**src/rtl/irq_timer_ctrl.sv**
```systemverilog
// Machine timer (mtime/mtimecmp) plus external interrupt line, arbitrated into a
// single-cycle trap request for the 3-stage RV32 core, with handshake on handler return.
module irq_timer_ctrl #(
   parameter int PRESCALE = 1
) (
   input  logic        clk,
   input  logic        rst,
   input  logic        bus_sel,
   input  logic [3:0]  bus_addr,
   input  logic        bus_we,
   input  logic [31:0] bus_wdata,
   output logic [31:0] bus_rdata,
   input  logic        ext_irq,
   input  logic        irq_done,
   output logic        interrupt_exception,
   output logic [1:0]  irq_cause
);

   localparam logic [3:0] ADDR_MTIME    = 4'h0;
   localparam logic [3:0] ADDR_MTIMECMP = 4'h4;
   localparam logic [3:0] ADDR_CTRL     = 4'h8;
   localparam logic [3:0] ADDR_STATUS   = 4'hC;

   localparam logic [1:0] CAUSE_NONE  = 2'b00;
   localparam logic [1:0] CAUSE_TIMER = 2'b01;
   localparam logic [1:0] CAUSE_EXT   = 2'b10;

   localparam int PW = (PRESCALE > 1) ? $clog2(PRESCALE) : 1;
   localparam logic [PW-1:0] PRESC_MAX = PW'(PRESCALE - 1);

   typedef enum logic [1:0] {
      S_IDLE    = 2'd0,
      S_REQ     = 2'd1,
      S_SERVICE = 2'd2
   } state_t;

   state_t        state_q, state_d;
   logic [PW-1:0] presc_q, presc_d;
   logic [31:0]   mtime_q, mtime_d;
   logic [31:0]   mtimecmp_q, mtimecmp_d;
   logic [1:0]    ctrl_q, ctrl_d;
   logic          timer_pend_q, timer_pend_d;
   logic          ext_pend_q, ext_pend_d;
   logic          sync1_q, sync1_d;
   logic          sync2_q, sync2_d;
   logic          sync3_q, sync3_d;
   logic [1:0]    cause_q, cause_d;

   logic wr_en;
   logic wr_mtime;
   logic wr_mtimecmp;
   logic wr_ctrl;
   logic wr_status;
   logic tick;
   logic ext_edge;
   logic ext_set;
   logic ext_clr;
   logic ext_req;
   logic any_req;

   always_comb begin
      wr_en       = bus_sel && bus_we;
      wr_mtime    = wr_en && (bus_addr == ADDR_MTIME);
      wr_mtimecmp = wr_en && (bus_addr == ADDR_MTIMECMP);
      wr_ctrl     = wr_en && (bus_addr == ADDR_CTRL);
      wr_status   = wr_en && (bus_addr == ADDR_STATUS);
   end

   // Timer: a write to either timer register suppresses the increment of that cycle.
   always_comb begin
      tick       = (presc_q == PRESC_MAX);
      presc_d    = tick ? '0 : presc_q + PW'(1);
      mtime_d    = mtime_q;
      mtimecmp_d = mtimecmp_q;
      if (wr_mtime) begin
         mtime_d = bus_wdata;
      end else if (tick && !wr_mtimecmp) begin
         mtime_d = mtime_q + 32'd1;
      end
      if (wr_mtimecmp) begin
         mtimecmp_d = bus_wdata;
      end
      ctrl_d       = wr_ctrl ? bus_wdata[1:0] : ctrl_q;
      timer_pend_d = ctrl_q[0] && (mtime_q >= mtimecmp_q);
   end

   always_comb begin
      sync1_d  = ext_irq;
      sync2_d  = sync1_q;
      sync3_d  = sync2_q;
      ext_edge = sync2_q && !sync3_q;
      ext_set  = ext_edge && ctrl_q[1];
      ext_clr  = wr_status && bus_wdata[1];
      ext_pend_d = ext_pend_q;
      if (ext_set) begin
         ext_pend_d = 1'b1;
      end else if (ext_clr) begin
         ext_pend_d = 1'b0;
      end
   end

   always_ff @(posedge clk or negedge rst) begin
      if (!rst) begin
         presc_q      <= '0;
         mtime_q      <= 32'd0;
         mtimecmp_q   <= 32'hFFFF_FFFF;
         ctrl_q       <= 2'b00;
         timer_pend_q <= 1'b0;
         ext_pend_q   <= 1'b0;
         sync1_q      <= 1'b0;
         sync2_q      <= 1'b0;
         sync3_q      <= 1'b0;
      end else begin
         presc_q      <= presc_d;
         mtime_q      <= mtime_d;
         mtimecmp_q   <= mtimecmp_d;
         ctrl_q       <= ctrl_d;
         timer_pend_q <= timer_pend_d;
         ext_pend_q   <= ext_pend_d;
         sync1_q      <= sync1_d;
         sync2_q      <= sync2_d;
         sync3_q      <= sync3_d;
      end
   end

   // FSM state register
   always_ff @(posedge clk or negedge rst) begin
      if (!rst) begin
         state_q <= S_IDLE;
         cause_q <= CAUSE_NONE;
      end else begin
         state_q <= state_d;
         cause_q <= cause_d;
      end
   end

   // FSM next state; cause is captured on leaving IDLE so the handler sees a stable value.
   always_comb begin
      ext_req = ext_pend_q && ctrl_q[1];
      any_req = ext_req || timer_pend_q;
      state_d = state_q;
      cause_d = cause_q;
      case (state_q)
         S_IDLE: begin
            if (any_req) begin
               state_d = S_REQ;
               cause_d = ext_req ? CAUSE_EXT : CAUSE_TIMER;
            end
         end
         S_REQ: begin
            state_d = S_SERVICE;
         end
         S_SERVICE: begin
            if (irq_done) begin
               state_d = S_IDLE;
               cause_d = CAUSE_NONE;
            end
         end
         default: begin
            state_d = S_IDLE;
            cause_d = CAUSE_NONE;
         end
      endcase
   end

   // FSM outputs: the trap request is a single-cycle pulse so the PC is redirected once.
   always_comb begin
      interrupt_exception = (state_q == S_REQ);
      irq_cause           = cause_q;
   end

   always_comb begin
      case (bus_addr)
         ADDR_MTIME:    bus_rdata = mtime_q;
         ADDR_MTIMECMP: bus_rdata = mtimecmp_q;
         ADDR_CTRL:     bus_rdata = {30'd0, ctrl_q};
         ADDR_STATUS:   bus_rdata = {30'd0, ext_pend_q, timer_pend_q};
         default:       bus_rdata = 32'd0;
      endcase
   end

endmodule

```
**config.mk**
```make
export PLATFORM = ihp-sg13g2
export DESIGN_NAME = irq_timer_ctrl
export DESIGN_NICKNAME = d
export VERILOG_FILES = /design/src/rtl/irq_timer_ctrl.sv
export SDC_FILE = /design/constraint.sdc
export NUM_CORES = 1
export LEC_CHECK = 0
export ABC_CLOCK_PERIOD_IN_PS = 1800
export BUFFER_PORTS_ARGS = -buffer_cell sg13g2_buf_4
export CAP_MARGIN = 20
export CORE_MARGIN = 18
export CORE_UTILIZATION = 55
export DETAILED_ROUTE_END_ITERATION = 12
export GPL_ROUTABILITY_DRIVEN = 0
export HOLD_SLACK_MARGIN = 0.02
export PLACE_DENSITY = 0.78
export SLEW_MARGIN = 10
export SYNTH_ARGS = -nofsm -noshare
export SYNTH_HDL_FRONTEND = slang
export SYNTH_SLANG_ARGS = --single-unit
```
**constraint.sdc**
```tcl
create_clock -name clk -period 1.8 [get_ports clk]
set_input_delay 0.09 -clock clk [delete_from_list [all_inputs] [get_ports clk]]
set_output_delay 0.09 -clock clk [all_outputs]
set_load 0.05 [all_outputs]
```
-- After elaboration in Yosys (flattened, before gate mapping)
Index checks and enable logic that the tools add are counted.
W data, S select, Z words.
- register bits after elaboration: 76
- input bits: 42
- output and inout bits: 35
- word-level logic and storage cells: 55
- add/sub/neg operators: 2
- $lt $le $gt $ge: 1
- equal/unequal tests: 7
- multiplexer cells: 12
- bitwise logic cells: 2
- reductions and logical operators: 20
- operators by type and width (cell ; count):
    $pmux W32 S4 ; 1
    $mux W32 ; 2
    $add A32 B1 Y32 const B ; 1
    $ge A32 B32 Y1 ; 1
    $pmux W2 S3 ; 2
    $logic_and A1 B1 Y1 ; 11
    $eq A4 B4 Y1 const B ; 2
    $mux W2 ; 4
    $eq A4 B3 Y1 const B ; 1
    $logic_not A4 Y1 ; 1
    $ne A2 B2 Y1 const B ; 2
    $reduce_bool A2 Y1 ; 2
    $mux W1 ; 3
    $reduce_and A3 Y1 ; 1
    $eq A2 B1 Y1 const B ; 1
    $eq A2 B2 Y1 const B ; 1
    $logic_not A1 Y1 ; 2
    $logic_not A2 Y1 ; 1
    $not A1 Y1 ; 2
    $reduce_and A2 Y1 ; 1
    $add A1 B1 Y1 const B ; 1
    $logic_or A1 B1 Y1 ; 1

-- Depth between registers and ports, before layout
Gate-level depths: netlist of the first run.
- depth in word-level cells: 6
- gate-level depth with buffers: 11
- mapped depth without buffers: 7

-- Worst setup path after synthesis of the first run
Ideal clock, no wire load.
- path type: reg2reg
- start point: register mtime_q[0]
- end point: register mtime_q[31]
- library setup time: 0.134 ns
- arrival time: 1.453 ns
- required time: 1.666 ns
- slack: 0.212 ns
- cell stages (with the launch flop): 11
- buffers on the path: 3
- period minus slack after synthesis: 1.588 ns
- cells stage by stage: dfrbpq_1 buf_8 and4_1 buf_8 nand4_1 buf_4 nor4_2 nand4_1 nor3_2 nor3_2 nor4_2
- longest elaborated chain between the ends: 3
- ends and longest elaborated chain (what ; RTL line ; source):
    start: declaration ; 39 ; logic [31:0] mtime_q, mtime_d;
    start signal: assignment ; 115 ; mtime_q <= mtime_d;
    $add A32 B1 Y32 ; 78 ; mtime_d = mtime_q + 32'd1;
    $mux W32 ; 77 ; end else if (tick && !wr_mtimecmp) begin
    $mux W32 ; 75 ; if (wr_mtime) begin
Every way passes these cells. The select of a mux whose other input is x is not followed.
A chain may end at the register's enable or synchronous reset.

-- Final worst setup path of the first run
- start point: register mtime_q[1]
- end point: register mtime_q[27]
The elaborated chain is that of the path after synthesis.

==> flow_metrics.tcl, run 1 <==
set metrics [dict create \
    coreArea_um2 15100 \
    violations "fanout limit" \
    post-route-util_pct 70.90 \
    cts_buffers 17 \
    worstSetupPathType "flop to flop" \
    clk_pin_slew_ps 40 \
    yosysTopAreaCellShare_pct 42.49 \
    ys_seq_area_share_pct 42.49 \
    status "complete, but fails checks" \
    finalMaxSlewViolations 0 \
    synth_area_leaders "dfrbpq_1 42%, o21ai_1 12%, nand2_1 7.5%, buf_1 3.3%, a22oi_1 3.3%" \
    taps 0 \
    crit_arrival_ps 1830 \
    drv_cap 0 \
    synth_top_cell_by_area "dfrbpq_1" \
    cts_max_level 4 \
    dr.pass1.iters 5 \
    switching_share_pct 27.00 \
    ys_seq_elements 75 \
    drt-initial-drc-count 367 \
    tightest_slew_ps 300.0 \
    dp_hpwl_um 14160 \
    power.total_mw 5.562 \
    holdCritPathClass "input port to flop" \
    clk_latency_ps 330 \
    power.internal_mw 4.060 \
    seq_power_share_pct 57.1 \
    clock_path_buffers 2 \
    end_kind "flop" \
    crit_path_start_kind "flop" \
    fmax_ghz 0.6154 \
    syn_area_um2 8647 \
    io_buffers 76 \
    wl_metal2_um 9732 \
    layout.nets 791 \
    drc 0 \
    p_leak_nw 355.6 \
    wl_per_cell_um 24.32 \
    clkPwrFrac_pct 20.3 \
    design.die.area_um2 26050 \
    ios 77 \
    via_per_inst 6.367 \
    cts_root_buffer "buf_4" \
    antenna_found_initial 0 \
    pwr-share-comb_pct 22.6 \
    layout-drive-gt1-share_pct 13.70 \
    post-route-min-period_ps 1625 \
    detailroute.wirelength.metal4_um 753 \
    setup-tns-final_ps 0 \
    switching_power_mw 1.502 \
    grt_max_degree 17 \
    drv_fanout 1 \
    grt_pass1_vias 4723 \
    grt-ovfl-total 0 \
    grt_setup_unrepaired "no" \
    grt_use_total_pct 9.724 \
    fin_crit_sh_pct 90.28 \
    syn_nets 649 \
    nFillCells 708 \
    diodes 0 \
    areaGrowthSynthToFinish_pct 23.77 \
    cp_max_fo 7 \
    totalWireLength_um 18290 \
    post_synth_num_cell_types 32 \
    clock-sinks 75 \
    maxSlewHeadroom_pct 88.04 \
    crit_required_ps 2010 \
    cts_tree "done" \
    rows 32 \
    die_w_um 161.4 \
    die_h_um 161.4 \
    grt_pass1_wl_um 29860 \
    ant_nets 0 \
    dr_wl_metal3_um 7775 \
    whs_ps 38.60 \
    setup_viol_count_final 0 \
    start_util_pct 57.28 \
    powerDensity_nw_per_um2 519.7 \
    fin_worst_skew_ps 4.142 \
    syn_avg_cell_area_um2 14.25 \
    syn_inst 607 \
    ys_warn_count 1 \
    vias 4788 \
    finalHoldViolations 0 \
    ir_drop_uv 13500 \
]
-- flip-flops by register name (all words and copies together) (netlist names) --
| signal | flops |
|---|---|
| mtime_q | 32 |
| state_q | 2 |
| irq_cause | 2 |
| sync2_q | 1 |
| mtimecmp_q | 32 |
| sync3_q | 1 |
| ctrl_q | 2 |
| timer_pend_q | 1 |
| sync1_q | 1 |
| ext_pend_q | 1 |
-- cells in the final DEF, fill, tap and decap left out, drive strengths merged, types with 2 or more instances in the layout --
cell type	Yosys	routed
dfrbpq	75	75
and3	5	5
buf	63	168
a221oi	7	7
nor3	19	19
a21oi	31	31
dlygate4sd3	0	35
or2	4	4
nand2	89	89
nand3	20	20
xnor2	5	5
nand4	15	15
a22oi	26	26
nand3b	2	2
xor2	10	10
and4	4	4
nand2b	8	8
nor2b	6	6
and2	13	13
o21ai	117	117
mux4	2	2
inv	24	29
a21o	13	13
nor2	36	36
mux2	2	2
nor4	8	8
or3	2	2
-- kinds of logic (layout without fill, tap and decap cells) --
family | after synthesis | in the layout | share of synthesized area, %
flops | 75 | 75 | 42.49
xor+xnor | 15 | 15 | 2.518
simple gates | 232 | 232 | 23.31
compound gates | 194 | 194 | 21.88
buf+inv | 87 | 232 | 8.499
mux | 4 | 4 | 1.301
-- synthesized netlist by cell type --
library cell,instances
nand3b_1,2
buf_4,11
or2_1,4
or4_1,1
nor4_1,6
mux4_1,2
and2_1,13
o21ai_1,117
nor3_1,17
nand4_1,15
nor4_2,2
dfrbpq_1,75
or3_1,2
nor2_1,36
buf_8,3
a221oi_1,7
nand2_1,89
nor3_2,2
and3_1,5
inv_1,24
buf_2,10
a21o_1,13
xor2_1,10
nand2b_1,8
xnor2_1,5
mux2_1,2
a22oi_1,26
a21oi_1,31
and4_1,4
nor2b_1,6
nand3_1,20
buf_1,39
-- power by group through the flow --
stage | logic, mW | clock network (mW) | registers (mW)
final | 1.26 | 1.13 | 3.18
after detailed placement | 1.19 | 0 | 3.19
after global placement | 1.15 | 0 | 3.16
after global routing | 1.39 | 1.22 | 3.23
after CTS | 1.25 | 1.15 | 3.17
after floorplan | 1.05 | 0 | 3.03
-- worst paths after layout --
kind                                              end              startpoint  slack, ps  depth (start not counted)
setup / recovery              mtime_q[27]$_DFFE_PN0P_  mtime_q[1]$_DFFE_PN0P_        170                          7
max in group asynchronous   mtimecmp_q[3]$_DFFE_PN1P_                     rst        860                          5
hold / removal                 ext_pend_q$_DFFE_PN0P_             bus_addr[2]         40                          4
setup reg to reg              mtime_q[27]$_DFFE_PN0P_  mtime_q[1]$_DFFE_PN0P_        170                          7
min in group asynchronous  mtimecmp_q[28]$_DFFE_PN1P_                     rst        340                          2
hold reg to reg                     sync2_q$_DFF_PN0_       sync1_q$_DFF_PN0_        200                          0
-- per-stage QoR --
| stage | std cells | setup slack [ps] | instance area [um2] |
|---|---|---|---|
| after floorplan | 607 | 212.3 | 8647 |
| after global placement | 694 | 196.1 | 9698 |
| after detailed placement | 694 | 140.9 | 9698 |
| after CTS | 751 | 119.2 | 10690 |
| after global routing | 752 | 63.14 | 10700 |
| final | 752 | 174.9 | 10700 |
-- worst max-delay path, stage by stage (launching register included) --
cell	delay [ps]
dfrbpq_1	240
and4_1	200
buf_1	130
and4_1	250
nand3_1	230
nor2_1	220
nand4_1	170
nand3_1	60
-- routing by layer --
metal | global-route usage (%) | up-vias | part of all wire, %
Metal5 | 0 | - | 0.15
Metal4 | 0.1047 | 5 | 4.1
Metal3 | 14.60 | 148 | 43
Metal2 | 25.50 | 2178 | 53
Metal1 | - | 2457 | -
-- repair_timing --
action,4_1_cts,5_1_grt
setup buffers,0,1
gates resized for setup,0,0
endpoints found under the setup margin,0,3
hold buffers,35,0
endpoints found under the hold margin,70,0
-- layout make-up --
class                   count  area, um2  area share [%]
multi-input cells         445       4238           39.60
flip-flops and latches     75       3674           34.33
repair buffers            186       2241           20.94
clock buffers              17      391.9           3.662
inverters                  24      130.6           1.221
clock inverters             5      27.22          0.2543
(Power assumes the default switching activity.)
==> run 2: changes to the inputs <==
--- a/config.mk
+++ b/config.mk
@@ -7,13 +7,16 @@
 export LEC_CHECK = 0
 export ABC_CLOCK_PERIOD_IN_PS = 1800
 export BUFFER_PORTS_ARGS = -buffer_cell sg13g2_buf_4
-export CAP_MARGIN = 20
+export CAP_MARGIN = 25
+export CELL_PAD_IN_SITES_DETAIL_PLACEMENT = 0
+export CELL_PAD_IN_SITES_GLOBAL_PLACEMENT = 2
 export CORE_MARGIN = 18
-export CORE_UTILIZATION = 55
+export CORE_UTILIZATION = 37
 export DETAILED_ROUTE_END_ITERATION = 12
 export GPL_ROUTABILITY_DRIVEN = 0
+export GPL_TIMING_DRIVEN = 0
 export HOLD_SLACK_MARGIN = 0.02
-export PLACE_DENSITY = 0.78
+export PLACE_DENSITY_LB_ADDON = 0.1
 export SLEW_MARGIN = 10
 export SYNTH_ARGS = -nofsm -noshare
 export SYNTH_HDL_FRONTEND = slang
==> run 2 against run 1 <==
Net effect:
- the flow still finishes with violations (fanout limit)
- hold slack better by 16 ps
- total power is 17% higher
- highest routed layer unchanged
- count of clock-buffer cells in the layout stayed put
- clock skew is 2.4 ps higher
- sequential power is 4% lower
- sequential share of layout area is 2.3 points lower
==> flow_metrics.tcl, run 2 (same netlist as run 1, synthesis figures left out) <==
set metrics [dict create \
    dpl.cell_count 727 \
    grt_pass1_wl_um 35360 \
    r2r_slack_ps 110 \
    grt_pass1_vias 4969 \
    layout.nets 829 \
    dp_hpwl_um 18270 \
    worstSetupPathType "flop to flop" \
    diodes 0 \
    die_w_um 188.9 \
    start_util_pct 37.59 \
    nFillCells 1393 \
    wl_metal2_um 12240 \
    grt_setup_unrepaired "no" \
    finalHoldViolations 0 \
    routed.top_layer "Metal5" \
    cts_buffers 17 \
    final_common_cell "o21ai_1" \
    ant_nets 0 \
    drc 0 \
    ir_drop_uv 15400 \
    post-route-min-period_ps 1690 \
    finalMaxSlewViolations 0 \
    totalWireLength_um 23520 \
    preCtsSetupSlack_ps -194.3 \
    reg_top3 "mtime_q: 32 flops, mtimecmp_q: 32 flops" \
    areaGrowthSynthToFinish_pct 32.73 \
    rows 40 \
    grt-ovfl-total 0 \
    power.total_mw 6.506 \
    ios 77 \
    maxSlewHeadroom_pct 87.50 \
    multi_input_comb_area_um2 4269 \
    crit_arrival_ps 1850 \
    via_per_inst 6.178 \
    drv_cap 0 \
    dpl_cell_area_um2 10060 \
    taps 0 \
    post-route-util_pct 49.89 \
    end_kind "flop" \
    powerDensity_nw_per_um2 566.8 \
    setup_viol_count_final 0 \
    whs_ps 54.18 \
    coreArea_um2 23010 \
    fmax_ghz 0.5918 \
    p_leak_nw 795.2 \
    fin_ws_ps 110.2 \
    final_cell_mix "117 x o21ai_1, 89 x buf_1, 89 x nand2_1" \
    cts_max_level 4 \
    final_area_um2 11480 \
    crit_path_start_kind "flop" \
    grt_use_total_pct 8.829 \
    vias 4881 \
    grt_max_degree 17 \
    holdCritPathClass "input port to flop" \
    crit_required_ps 1960 \
    fin_worst_skew_ps 6.533 \
    layout-drive-gt1-share_pct 16.08 \
    clk_pin_slew_ps 30 \
    antenna_found_initial 0 \
    design.die.area_um2 35670 \
    cp_max_fo 8 \
    detailroute.wirelength.metal4_um 462 \
    fin_cells 790 \
    seq_area_um2 3674 \
    dr_wl_metal3_um 10810 \
    fin_crit_sh_pct 93.88 \
    wl_per_cell_um 29.77 \
    dr.pass1.iters 4 \
    violations "fanout limit" \
    clk_latency_ps 300 \
    die_h_um 188.9 \
    status "complete, but fails checks" \
    drv_fanout 1 \
    drt-initial-drc-count 299 \
    clock_path_buffers 2 \
    cts_root_buffer "buf_8" \
    tightest_slew_ps 313.5 \
    setup-tns-final_ps 0 \
    clock-sinks 75 \
    io_buffers 75 \
    cts_tree "done" \
]
[run 2: cell type report]
cell class	count	area share (%)
buffer	62	5.201
clock buffer	17	6.529
clock inverter	5	0.2371
inverter	24	1.138
multi-input combinational	445	37.20
sequential	75	32.01
timing repair buffer	162	17.69
[run 2: per-layer routing]
metal	GRT usage, %	up-vias
Metal1	-	2543
Metal2	21.25	2259
Metal3	14.77	77
Metal4	0	2
Metal5	0	-
[run 2: timing repair]
item,in CTS,in global routing
endpoints found under the hold margin,48,0
hold buffers,33,0
setup endpoints to repair,3,21
pin swaps,1,6
setup buffers,1,8
gates resized for setup,0,6
[run 2: report_power, final]
| part | switching (mW) | internal, mW | total, mW |
|---|---|---|---|
| combinational | 0.842 | 0.693 | 1.54 |
| clock | 0.589 | 1.34 | 1.93 |
| sequential | 0.233 | 2.81 | 3.04 |
| total | 1.66 | 4.84 | 6.51 |
[run 2: worst paths after layout]
kind,from,endpoint,cells past startpoint
max in group asynchronous,rst,mtime_q[18]$_DFFE_PN0P_,4
worst max-delay path,mtime_q[0]$_DFFE_PN0P_,mtime_q[21]$_DFFE_PN0P_,11
worst max register to register,mtime_q[0]$_DFFE_PN0P_,mtime_q[21]$_DFFE_PN0P_,11
worst min-delay path,irq_done,state_q[1]$_DFFE_PN0P_,3
min in group asynchronous,rst,sync2_q$_DFF_PN0_,2
worst min register to register,sync1_q$_DFF_PN0_,sync2_q$_DFF_PN0_,0
[run 2: worst max-delay path: stages, from the launching register on]
cell      delay [ps]
dfrbpq_1         190
buf_8             80
and4_1           170
buf_8             90
nand4_1          110
buf_4            130
nor3_1           220
and3_1           180
buf_2            110
nand4_1          120
o21ai_1           60
a22oi_1           90
